### config.mk
export PLATFORM = ihp-sg13g2
export DESIGN_NAME = stall_ctrl
export DESIGN_NICKNAME = d
export VERILOG_FILES = /design/src/rtl/stall_ctrl.sv
export SDC_FILE = /design/constraint.sdc
export NUM_CORES = 1
export LEC_CHECK = 0
export ABC_AREA = 1
export BUFFER_PORTS_ARGS = -buffer_cell sg13g2_buf_4
export CORE_UTILIZATION = 56
export CTS_CLUSTER_SIZE = 5
export DETAILED_ROUTE_END_ITERATION = 10
export PLACE_DENSITY = 0.8
export SLEW_MARGIN = 40
export SYNTH_ARGS = -nofsm -noshare
export SYNTH_HDL_FRONTEND = slang
export SYNTH_SLANG_ARGS = --single-unit
export TNS_END_PERCENT = 50
### constraint.sdc
create_clock -name clk -period 2.01 [get_ports clk]
set_input_delay 0.402 -clock clk [delete_from_list [all_inputs] [get_ports clk]]
set_output_delay 0.402 -clock clk [all_outputs]
set_load 0.05 [all_outputs]
### src/rtl/stall_ctrl.sv
// rtl/stall_ctrl.sv - ID-stage RAW hazard detector with 3-entry destination scoreboard
// Optional feature macro: STALL_WB_BYPASS_EN (write-first register file, WB entry not compared)
module stall_ctrl (
  input  logic        clk,
  input  logic        rst,
  input  logic        id_valid,
  input  logic [4:0]  id_rs1,
  input  logic [4:0]  id_rs2,
  input  logic        id_rs1_used,
  input  logic        id_rs2_used,
  input  logic [4:0]  id_rd,
  input  logic        id_rd_we,
  input  logic        flush,
  output logic        stalling_signal,
  output logic        bubble,
  output logic [1:0]  hazard_stage,
  output logic [15:0] stall_cycles
);

  // Scoreboard of destinations for the instructions already past ID.
  // A valid entry always carries a nonzero rd, since x0 writes are never pushed.
  logic       ex_v, mem_v, wb_v;
  logic [4:0] ex_rd, mem_rd, wb_rd;

  logic       wb_cmp;
  logic       hit_ex, hit_mem, hit_wb;
  logic       src1_live, src2_live;
  logic       push;

`ifdef STALL_WB_BYPASS_EN
  // The register file writes before it is read, so a WB producer is already visible.
  assign wb_cmp = 1'b0;
`else
  assign wb_cmp = wb_v;
`endif

  assign src1_live = id_rs1_used & (id_rs1 != 5'd0);
  assign src2_live = id_rs2_used & (id_rs2 != 5'd0);

  assign hit_ex  = ex_v   & ((src1_live & (id_rs1 == ex_rd))  | (src2_live & (id_rs2 == ex_rd)));
  assign hit_mem = mem_v  & ((src1_live & (id_rs1 == mem_rd)) | (src2_live & (id_rs2 == mem_rd)));
  assign hit_wb  = wb_cmp & ((src1_live & (id_rs1 == wb_rd))  | (src2_live & (id_rs2 == wb_rd)));

  // Same-cycle stall decision; flush wins over a hazard and reset silences everything.
  always_comb begin
    stalling_signal = 1'b0;
    hazard_stage    = 2'd0;
    if (!rst && id_valid && !flush && (hit_ex || hit_mem || hit_wb)) begin
      stalling_signal = 1'b1;
      if (hit_ex)
        hazard_stage = 2'd1;
      else if (hit_mem)
        hazard_stage = 2'd2;
      else
        hazard_stage = 2'd3;
    end
  end

  assign bubble = !rst & (stalling_signal | flush);

  assign push = id_valid & id_rd_we & (id_rd != 5'd0) & !stalling_signal & !flush;

  // Advance the scoreboard every cycle; a stalled or killed instruction leaves a hole in EX.
  always_ff @(posedge clk) begin
    if (rst) begin
      ex_v   <= 1'b0;
      mem_v  <= 1'b0;
      wb_v   <= 1'b0;
      ex_rd  <= 5'd0;
      mem_rd <= 5'd0;
      wb_rd  <= 5'd0;
    end else begin
      wb_v   <= mem_v;
      wb_rd  <= mem_rd;
      mem_v  <= ex_v;
      mem_rd <= ex_rd;
      ex_v   <= push;
      ex_rd  <= push ? id_rd : 5'd0;
    end
  end

  // Saturating stall-cycle counter for performance monitoring.
  always_ff @(posedge clk) begin
    if (rst)
      stall_cycles <= 16'd0;
    else if (stalling_signal && (stall_cycles != 16'hFFFF))
      stall_cycles <= stall_cycles + 16'd1;
  end

endmodule

==> run metrics, run 1 <==
outcome finished, final reports clean; post-route core utilization 76.2%; nature of the critical path startpoint input port; clock net sink count 34; setup repair after global routing missed its margin false; number of top-level pins 42; RD Place Congestion 0.510; die area 13,100 um^2; inserted tap cell count 0; clock tree from TritonCTS built; time the worst path needs with I/O delays and setup 1820 ps; number of buffers inserted for hold repair after clock tree synthesis 0; headroom to the max-slew limit 92.1%; overall power consumption 1.35 mW; biggest area contributors in the synthesized netlist sg13g2_dfrbpq_1 47%, sg13g2_xor2_1 13%, sg13g2_nand2_1 6.1%; number of cells produced by synthesis between 200 and 250; post-synthesis cell type with the largest combined area sg13g2_dfrbpq_1; Cells on Worst Hold Path 1; # setup viols final 0; worst clock skew 8.20 ps; pin count of the biggest net entering global routing 9; Syn-to-layout area delta 28.9%; logic depth of the worst register-to-register path 12; combined flip-flop and latch cell area between 1500 and 2000 um^2; GR Overflow Total 0; height of the die around 110 um; Endpoint, Worst Hold wb_cmp; period utilization 90.8%; vias after detailed routing 1,636; Final #Nets between 300 and 400; global routing usage summed across all routing layers 7.51%; root buffer cell sg13g2_buf_4; IO buf count 41; half-perimeter wire length of the detailed placement result ~5200 um; wire per inst 19.6 um; type of element capturing the critical path output port; MaxCap Viol Count 0; class of the tightest hold or removal check reg -> reg; Max Buffers Root-to-Sink 2; remaining routing DRC violations 0; depth of the CTS H-tree 3; total wirelength of the detailed-routed design 6420 um; Metal2 wire length around 3400 um; worst supply voltage drop on vdd 0.00261 V; Horiz. Die Dim 115 um; global-route wire length before repair roughly 10,000 um; DRT antenna net count 0; final non-filler cell area 4570 um^2; Yosys warning count 1; Metal3 layer wire length in the routed design 2910 um; Filler Cell Count 311; multi-input combinational cell area 1680 um^2; area after detailed placement 4390 um^2; area share of the largest cell type after synthesis 47.0%; share of final-layout standard cells stronger than drive strength 1 18.3%; endpoint of the most critical register-to-register path stall_cycles[0]; initial core utilization 59.2%; final number of max-transition violations 0; Fmax achieved roughly 550 MHz; number of antenna violations at the first check in global routing 0; portion of the post-synthesis area used by sequential elements 47.0%; Least-Margin Pin Slew 198 ps; hold violation total from the final report 0; vias in the first global route 1,788; routed length on Metal4 about 86 um; Req. time, crit path 1610 ps; maximum net fanout on the critical path 5; post-synth design cell area 3540 um^2; P_leak 108 nW; Total Neg Setup Slack 0 ps; detail-routed via count per cell roughly 5.0; 1st-pass router iterations 4; worst hold start mem_v; Worst-path clk slew 40 ps; Worst Hold Slack 274 ps; Clk Latency, worst-skew pair 230 ps; synthesis-stage register bit count 34; pins over their fanout limit 0; reg2reg setup slack around 230 ps; startpoint-to-endpoint class of the critical path in -> out; core area ~6000 um^2; count of cell types in the netlist 23; pwr/cell area 296 nW/um^2; iteration-0 DRC count of the detailed router 68; clock buffers created by TritonCTS 9; number of antenna diodes 0; mean area per synthesized cell between 15 and 20 um^2; std cell rows 20; data arrival at the endpoint of the critical path 1420 ps; beginning of the worst register-to-register path stall_cycles[1]
-- registers in the layout, summed over array words and instances (netlist names) --
signal,flops
ex_rd,5
mem_v,1
wb_cmp,1
ex_v,1
wb_rd,5
stall_cycles,16
mem_rd,5
-- timing repair --
action,in CTS,in global routing
setup buffers,0,1
gates resized for setup,0,0
setup endpoints to repair,0,2
-- layout make-up --
cell class	count	area share, %
multi-input cells	169	36.8
flip-flops and latches	34	36.5
repair buffers	54	15.1
tie cells	34	5.41
clock buffers	9	2.86
inverters	22	2.66
clock inverters	6	0.715
-- worst max-delay path: stages --
cell            delay (ps)
sg13g2_buf_4            70
sg13g2_xor2_1          110
sg13g2_nor3_1          120
sg13g2_nand3_1         110
sg13g2_nand2_1          60
sg13g2_nand2_1          80
sg13g2_nand3_1          60
sg13g2_nand2_1         120
sg13g2_a21oi_1         130
sg13g2_buf_4           160
-- power breakdown --
part / total, mW / switching (mW) / internal [mW]
logic: 0.0860 / 0.0438 / 0.0422
clock network: 0.347 / 0.174 / 0.173
registers: 0.920 / 0.00219 / 0.918
-- per-layer routing --
layer	global-route usage (%)	share of wire (%)	up-vias
Metal5	0	0	-
Metal4	0.0368	1.3	0
Metal3	12.2	45	23
Metal2	18.5	53	702
Metal1	-	-	911
-- synth_stat cells --
cell type,count
sg13g2_dfrbpq_1,34
sg13g2_xor2_1,31
sg13g2_nand2_1,30
sg13g2_nor2_1,24
sg13g2_inv_1,21
sg13g2_nand3_1,19
sg13g2_nor2b_1,19
sg13g2_a21oi_1,16
sg13g2_nor3_1,11
sg13g2_xnor2_1,5
sg13g2_nand2_2,3
sg13g2_nand4_1,3
sg13g2_nor3_2,3
sg13g2_a21oi_2,2
sg13g2_buf_4,2
sg13g2_and2_1,1
sg13g2_buf_1,1
sg13g2_buf_2,1
sg13g2_buf_8,1
sg13g2_inv_2,1
sg13g2_nand2b_1,1
sg13g2_nor2b_2,1
sg13g2_tiehi,1
-- per-stage QoR --
stage | instances | setup WS [ps]
floorplan | 264 | 259
global placement | 312 | 214
detailed placement | 312 | 154
CTS | 327 | 176
global route | 328 | 46.0
finish | 328 | 185
-- cell families (layout without fill, tap and decap cells) --
kind of cell / Yosys count / in the layout / share of synthesized area, %
AO/OA/AOI/OAI: 18 / 18 / 4.92
other: 1 / 34 / 0.205
flip-flops: 34 / 34 / 47.0
buffers and inverters: 27 / 91 / 5.38
AND/OR/NAND/NOR: 115 / 115 / 27.7
XOR/XNOR: 36 / 36 / 14.8
-- cell usage in the layout (no fill, tap or decap), drive strengths merged --
| master | count |
|---|---|
| dfrbpq | 34 |
| nand2b | 1 |
| nor2b | 20 |
| inv | 28 |
| nand2 | 33 |
| xnor2 | 5 |
| nor2 | 24 |
| nand4 | 3 |
| nand3 | 19 |
| nor3 | 14 |
| and2 | 1 |
| xor2 | 31 |
| a21oi | 18 |
| buf | 63 |
| tiehi | 34 |
-- how the worst max path moves through the flow --
| stage | from | end | slack (ps) |
|---|---|---|---|
| 2_1_floorplan | id_rs2[1] | hazard_stage[0] | 260 |
| 3_3_place_gp | id_rs2[1] | hazard_stage[0] | 210 |
| 3_5_place_dp | id_rs2[1] | stall_cycles[2] | 150 |
| 4_1_cts | id_rs2[1] | hazard_stage[0] | 180 |
| 5_1_grt | stall_cycles[1] | stall_cycles[4] | 50 |
| 6_report | id_rs2[1] | hazard_stage[0] | 190 |
Note: power is estimated with default switching activity, not from simulation.
==> inputs of run 2 (changes only) <==
- ABC_AREA: 1 -> not set
- PLACE_DENSITY: 0.8 -> 0.79
==> run metrics, run 2 <==
clock net sink count 34 (unchanged); pins over their fanout limit 0 (unchanged); number of antenna diodes 0 (unchanged); maximum net fanout on the critical path 4 (was 5); detail-routed via count per cell 5.55 (was 4.99); iteration-0 DRC count of the detailed router 51 (was 68); synth cell count leaders 34 x sg13g2_dfrbpq_1, 24 x sg13g2_xor2_1, 18 x sg13g2_nand2_1, 18 x sg13g2_nor2b_1, 11 x sg13g2_nor4_1 (was 34 x sg13g2_dfrbpq_1, 31 x sg13g2_xor2_1, 30 x sg13g2_nand2_1); number of buffers inserted for hold repair after clock tree synthesis 0 (unchanged); clock share of power 25.0% (was 25.6%); root buffer cell sg13g2_buf_4 (unchanged); cell class contributing the biggest share of worst-path delay simple AND/OR/NAND/NOR gates (unchanged); data arrival at the endpoint of the critical path 1430 ps (was 1420 ps); type of element capturing the critical path output port (unchanged); Final #Nets 328 (was 346); core area 6400 um^2 (was 5990 um^2); biggest area contributors in the synthesized netlist sg13g2_dfrbpq_1 45%, sg13g2_xor2_1 9.5%, sg13g2_nor2b_1 4.4% (was sg13g2_dfrbpq_1 47%, sg13g2_xor2_1 13%, sg13g2_nand2_1 6.1%); global routing usage summed across all routing layers 7.29% (was 7.51%); P_leak 134 nW (was 108 nW); Metal2 wire length 3740 um (was 3420 um); nature of the critical path startpoint input port (unchanged); worst supply voltage drop on vdd 0.00471 V (was 0.00261 V); height of the die 116 um (was 115 um); Fmax achieved 545 MHz (was 548 MHz); 1st-pass router iterations 4 (unchanged); inserted tap cell count 0 (unchanged); outcome finished, final reports clean (unchanged); number of antenna violations at the first check in global routing 0 (unchanged); vias in the first global route 1,826 (was 1,788); depth of the CTS H-tree 3 (unchanged); worst clock skew 4.21 ps (was 8.20 ps); most numerous cell in the Yosys netlist sg13g2_dfrbpq_1 (unchanged); highest-count cells in the layout ignoring fill and taps 50 x sg13g2_buf_4, 34 x sg13g2_dfrbpq_1, 34 x sg13g2_tiehi (unchanged); Clk Latency, worst-skew pair 220 ps (was 230 ps); pwr/cell area 290 nW/um^2 (was 296 nW/um^2); area share of the largest cell type after synthesis 45.3% (was 47.0%); Power Internal 1.13 mW (about the same); Flop pwr share 68.8% (was 68.0%); routed length on Metal4 81 um (was 86 um); slowest stage cell, crit path sg13g2_nor4_2 (was sg13g2_buf_4); worst slack, placed 169 ps (was 154 ps); most common cell after layout, fill and taps aside sg13g2_buf_4 (unchanged); wire per inst 21.3 um (was 19.6 um); total wirelength of the detailed-routed design 6610 um (was 6420 um); total net switching power 208 uW (was 220 uW); setup repair after global routing missed its margin false (unchanged); RD Place Congestion 0.498 (was 0.510); Req. time, crit path 1610 ps (about the same); post-CTS repair timing setup buffer count 0 (unchanged); Yosys warning count 1 (unchanged); post-synthesis cell type with the largest combined area sg13g2_dfrbpq_1 (unchanged); highest cell delay on the worst timing path 200 ps (was 160 ps); number of buffers and inverters on the critical path 2 (unchanged); portion of the post-synthesis area used by sequential elements 45.3% (was 47.0%); flip-flop count of the largest register after layout 16 (unchanged); final setup margin 175 ps (was 185 ps); MaxCap Viol Count 0 (unchanged); most flop-heavy register stall_cycles (unchanged); Total Neg Setup Slack 0 ps (unchanged); pin count of the biggest net entering global routing 9 (unchanged); Worst-path clk slew 40 ps (about the same); fraction of power spent switching nets 15.5% (was 16.2%); Horiz. Die Dim 116 um (was 115 um); startpoint-to-endpoint class of the critical path in -> out (unchanged); std cell rows 21 (was 20); half-perimeter wire length of the detailed placement result 5270 um (was 5200 um); share of final-layout standard cells stronger than drive strength 1 18.1% (was 18.3%); synthesis-stage register bit count 34 (unchanged); Filler Cell Count 311 (unchanged); number of cells produced by synthesis 219 (was 231); final number of max-transition violations 0 (unchanged); # setup viols final 0 (unchanged); initial core utilization 57.5% (was 59.2%); Finished Layout Cells 310 (was 328); count of cell types in the netlist 30 (was 23); vias after detailed routing 1,721 (was 1,636); clock tree from TritonCTS built (unchanged); headroom to the max-slew limit 89.5% (was 92.1%); post-route core utilization 72.3% (was 76.2%); remaining routing DRC violations 0 (unchanged); die area 13,500 um^2 (was 13,100 um^2); area after detailed placement 4460 um^2 (was 4390 um^2); most numerous cell on the critical path sg13g2_buf_4 (was sg13g2_nand2_1); flip-flop cell with the highest count after synthesis sg13g2_dfrbpq_1 (unchanged); post-synth design cell area 3680 um^2 (was 3540 um^2); hold violation total from the final report 0 (unchanged); clock buffers created by TritonCTS 9 (unchanged); number of instances resized during post-cts repair 0 (unchanged); global-route wire length before repair 11,200 um (was 10,500 um); period utilization 91.3% (was 90.8%); DRT antenna net count 0 (unchanged); mean area per synthesized cell 16.8 um^2 (was 15.3 um^2); Max Buffers Root-to-Sink 2 (unchanged); placed cells 295 (was 312); time the worst path needs with I/O delays and setup 1830 ps (was 1820 ps); IO buf count 41 (unchanged); Syn-to-layout area delta 25.8% (was 28.9%); final non-filler cell area 4630 um^2 (was 4570 um^2); critical path, cell by cell buf_4 > nor4_2 > a221oi_1 > a22oi_1 > nand3_1 > nand2_1 > a21oi_1 > buf_4 (was buf_4 > xor2_1 > nor3_1 > nand3_1 > nand2_1 > nand2_1 > nand3_1 > nand2_1 > a21oi_1 > buf_4); GR Overflow Total 0 (unchanged); class of the tightest hold or removal check reg -> reg (unchanged); number of top-level pins 42 (unchanged); Metal3 layer wire length in the routed design 2790 um (was 2910 um); combinational fraction of design power 6.3% (was 6.4%); Least-Margin Pin Slew 264 ps (was 198 ps)
## run 2: cell types whose count changed after synthesis, moves of 8 or more
cell / change
sg13g2_nand2_1: -12
sg13g2_nand3_1: -10
sg13g2_or3_1: +8
sg13g2_and2_1: +8
sg13g2_o21ai_1: +9
sg13g2_a221oi_1: +8
sg13g2_inv_1: -14
sg13g2_nor3_1: -8
sg13g2_nor4_1: +11
sg13g2_nor2_1: -18
## run 2: final cells by class
class / count / area [um^2] / share of cell area, %
tie cells: 34 / 247 / 5.33
flip-flops and latches: 34 / 1670 / 36.0
repair buffers: 53 / 682 / 14.7
multi-input cells: 167 / 1830 / 39.6
clock buffers: 9 / 131 / 2.82
clock inverters: 6 / 32.7 / 0.706
inverters: 7 / 38.1 / 0.824
## run 2: final timing paths
path | from | end | slack, ps | cells after the start
hold / removal | mem_v | wb_cmp | 300 | 1
setup reg to reg | ex_rd[2] | stall_cycles[4] | 470 | 8
hold reg to reg | mem_v | wb_cmp | 300 | 1
setup / recovery | id_rs1[2] | bubble | 180 | 8
## run 2: cells by family (layout without fill, tap and decap cells)
kind of cell	after synthesis	after routing	share of synthesized area (%)
compound gates	30	30	8.73
buf+inv	17	75	4.83
xor+xnor	24	24	9.47
mux	4	4	1.97
flops	34	34	45.3
simple gates	109	109	29.5
other cells	1	34	0.197
## run 2: worst register-to-register path, stage by stage (launching register included)
cell and delay, ps:
sg13g2_dfrbpq_1 210, sg13g2_xor2_1 110, sg13g2_nor4_1 210, sg13g2_a22oi_1 170, sg13g2_and3_1 140, sg13g2_buf_1 160, sg13g2_buf_1 170, sg13g2_or3_1 170
sg13g2_a21oi_1 70
## run 2: power by group through the flow
stage	Combinational (mW)	Sequential [mW]	Clock (mW)
final	0.0839	0.921	0.334
after global routing	0.0930	0.920	0.371
after floorplan	0.0435	0.931	0
after detailed placement	0.0821	0.932	0
after CTS	0.0824	0.921	0.346
after global placement	0.0814	0.932	0
## run 2: metal layers
metal | up-vias | share of wire (%) | track usage [%]
Metal5 | - | 0 | 0
Metal4 | 0 | 1.2 | 0.140
Metal3 | 23 | 42 | 10.8
Metal2 | 747 | 57 | 19.5
Metal1 | 951 | - | -
## run 2: stage by stage
step	hold slack (ps)	power (mW)
6_report	298	1.34
5_1_grt	315	1.38
4_1_cts	305	1.35
3_5_place_dp	283	1.01
3_3_place_gp	285	1.01
2_1_floorplan	268	0.975
==> inputs of run 3 (changes only) <==
- ABC_CLOCK_PERIOD_IN_PS: not set -> 2009
- RECOVER_POWER: not set -> 25
==> run metrics, run 3 (synthesis results as in run 2) <==
inserted tap cell count 0 (unchanged); remaining routing DRC violations 0 (unchanged); Metal3 layer wire length in the routed design 2790 um (about the same); nature of the critical path startpoint input port (unchanged); number of instances resized during post-cts repair 0 (unchanged); Max Buffers Root-to-Sink 2 (unchanged); P_leak 135 nW (was 134 nW); Worst-path clk slew 40 ps (about the same); post-CTS repair timing setup buffer count 0 (unchanged); MaxCap Viol Count 0 (unchanged); multi-input combinational cell area 1830 um^2 (unchanged); data arrival at the endpoint of the critical path 1430 ps (about the same); number of top-level pins 42 (unchanged); slowest stage cell, crit path sg13g2_nor4_2 (unchanged); final number of max-transition violations 0 (unchanged); critical path, cell by cell buf_4 > nor4_2 > a221oi_1 > a22oi_1 > nand3_1 > nand2_1 > a21oi_1 > buf_4 (unchanged); total wirelength of the detailed-routed design 6620 um (was 6610 um); Metal2 wire length 3740 um (about the same); highest-count cells in the layout ignoring fill and taps 45 x sg13g2_buf_4, 34 x sg13g2_dfrbpq_1, 34 x sg13g2_tiehi (was 50 x sg13g2_buf_4, 34 x sg13g2_dfrbpq_1, 34 x sg13g2_tiehi); number of antenna violations at the first check in global routing 0 (unchanged); initial core utilization 57.5% (unchanged); most flop-heavy register stall_cycles (unchanged); global-route wire length before repair 11,200 um (unchanged); die area 13,500 um^2 (unchanged); number of antenna diodes 0 (unchanged); half-perimeter wire length of the detailed placement result 5270 um (unchanged); worst slack, placed 169 ps (unchanged); std cell rows 21 (unchanged); Total Neg Setup Slack 0 ps (unchanged); core area 6400 um^2 (unchanged); clock tree from TritonCTS built (unchanged); Clk Latency, worst-skew pair 220 ps (about the same); detail-routed via count per cell 5.57 (was 5.55); placed cells 295 (unchanged); clock buffers created by TritonCTS 9 (unchanged); # setup viols final 0 (unchanged); Fmax achieved 545 MHz (about the same); combined flip-flop and latch cell area 1670 um^2 (unchanged); global routing usage summed across all routing layers 7.29% (unchanged); wire per inst 21.3 um (about the same); root buffer cell sg13g2_buf_4 (unchanged); Final #Nets 328 (unchanged); setup repair after global routing missed its margin false (unchanged); class of the tightest hold or removal check reg -> reg (unchanged); most numerous cell on the critical path sg13g2_buf_4 (unchanged); DRT antenna net count 0 (unchanged); number of buffers and inverters on the critical path 2 (unchanged); GR Overflow Total 0 (unchanged); maximum net fanout on the critical path 4 (unchanged); flip-flop count of the largest register after layout 16 (unchanged); headroom to the max-slew limit 89.5% (about the same); time the worst path needs with I/O delays and setup 1830 ps (about the same); 1st-pass router iterations 4 (unchanged); Filler Cell Count 315 (was 311); Horiz. Die Dim 116 um (unchanged); worst clock skew 4.20 ps (was 4.21 ps); outcome finished, final reports clean (unchanged); vias after detailed routing 1,727 (was 1,721); Finished Layout Cells 310 (unchanged); Least-Margin Pin Slew 264 ps (about the same); type of element capturing the critical path output port (unchanged); pwr/cell area 291 nW/um^2 (was 290 nW/um^2); period utilization 91.2% (was 91.3%); clock net sink count 34 (unchanged); startpoint-to-endpoint class of the critical path in -> out (unchanged); most common cell after layout, fill and taps aside sg13g2_buf_4 (unchanged); share of final-layout standard cells stronger than drive strength 1 16.5% (was 18.1%); pin count of the biggest net entering global routing 9 (unchanged); depth of the CTS H-tree 3 (unchanged); final setup margin 176 ps (was 175 ps); Syn-to-layout area delta 25.0% (was 25.8%); Req. time, crit path 1610 ps (about the same); RD Place Congestion 0.498 (unchanged); overall power consumption 1.34 mW (about the same); pins over their fanout limit 0 (unchanged); hold violation total from the final report 0 (unchanged); number of buffers inserted for hold repair after clock tree synthesis 0 (unchanged); iteration-0 DRC count of the detailed router 48 (was 51); routed length on Metal4 81 um (unchanged); worst supply voltage drop on vdd 0.00471 V (about the same); vias in the first global route 1,826 (unchanged); cell class contributing the biggest share of worst-path delay simple AND/OR/NAND/NOR gates (unchanged); IO buf count 41 (unchanged); highest cell delay on the worst timing path 200 ps (about the same); height of the die 116 um (unchanged)
## run 3: changes by cell type in the layout (fill, tap and decap cells not counted), sizes merged
cell,before,now
buf,62,61
dlygate4sd2,0,1
## run 3: layout make-up
| class | count | area share (%) |
|---|---|---|
| Clock buffer | 9 | 2.84 |
| Inverter | 7 | 0.829 |
| Multi-Input combinational cell | 167 | 39.8 |
| Tie cell | 34 | 5.37 |
| Sequential cell | 34 | 36.2 |
| Timing Repair Buffer | 53 | 14.2 |
| Clock inverter | 6 | 0.710 |
## run 3: layer usage
layer	share of wire [%]	global-route usage, %	vias to the layer above
Metal2	57	19.5	753
Metal5	0	0	-
Metal3	42	10.8	23
Metal1	-	-	951
Metal4	1.2	0.140	0
## run 3: per-stage QoR
step	utilization [%]	instance area (um^2)	hold slack [ps]
4_1_cts	72.3	4630	305
2_1_floorplan	-	3920	268
6_report	71.8	4600	298
3_5_place_dp	69.7	4460	283
5_1_grt	71.8	4600	315
3_3_place_gp	69.7	4460	285
## run 3: worst reg2reg max path: cells and delay by family, from the launching register on
| kind | cells | stage delay, ps |
|---|---|---|
| AOI/OAI and AO/OA | 2 | 240 |
| and+or+nand+nor | 3 | 520 |
| xor gates and xnor gates | 1 | 110 |
| DFF | 1 | 210 |
| buffers and inverters | 2 | 330 |
## run 3: worst paths after layout
check                               start  slack [ps]               to  depth (start not counted)
worst min register to register      mem_v         300           wb_cmp                          1
worst max-delay path            id_rs1[2]         180           bubble                          8
worst max register to register   ex_rd[2]         470  stall_cycles[4]                          8
worst min-delay path                mem_v         300           wb_cmp                          1
## run 3: power breakdown
group	internal [mW]	switching, mW
registers	0.919	0.00266
clock network	0.173	0.162
logic	0.0399	0.0438
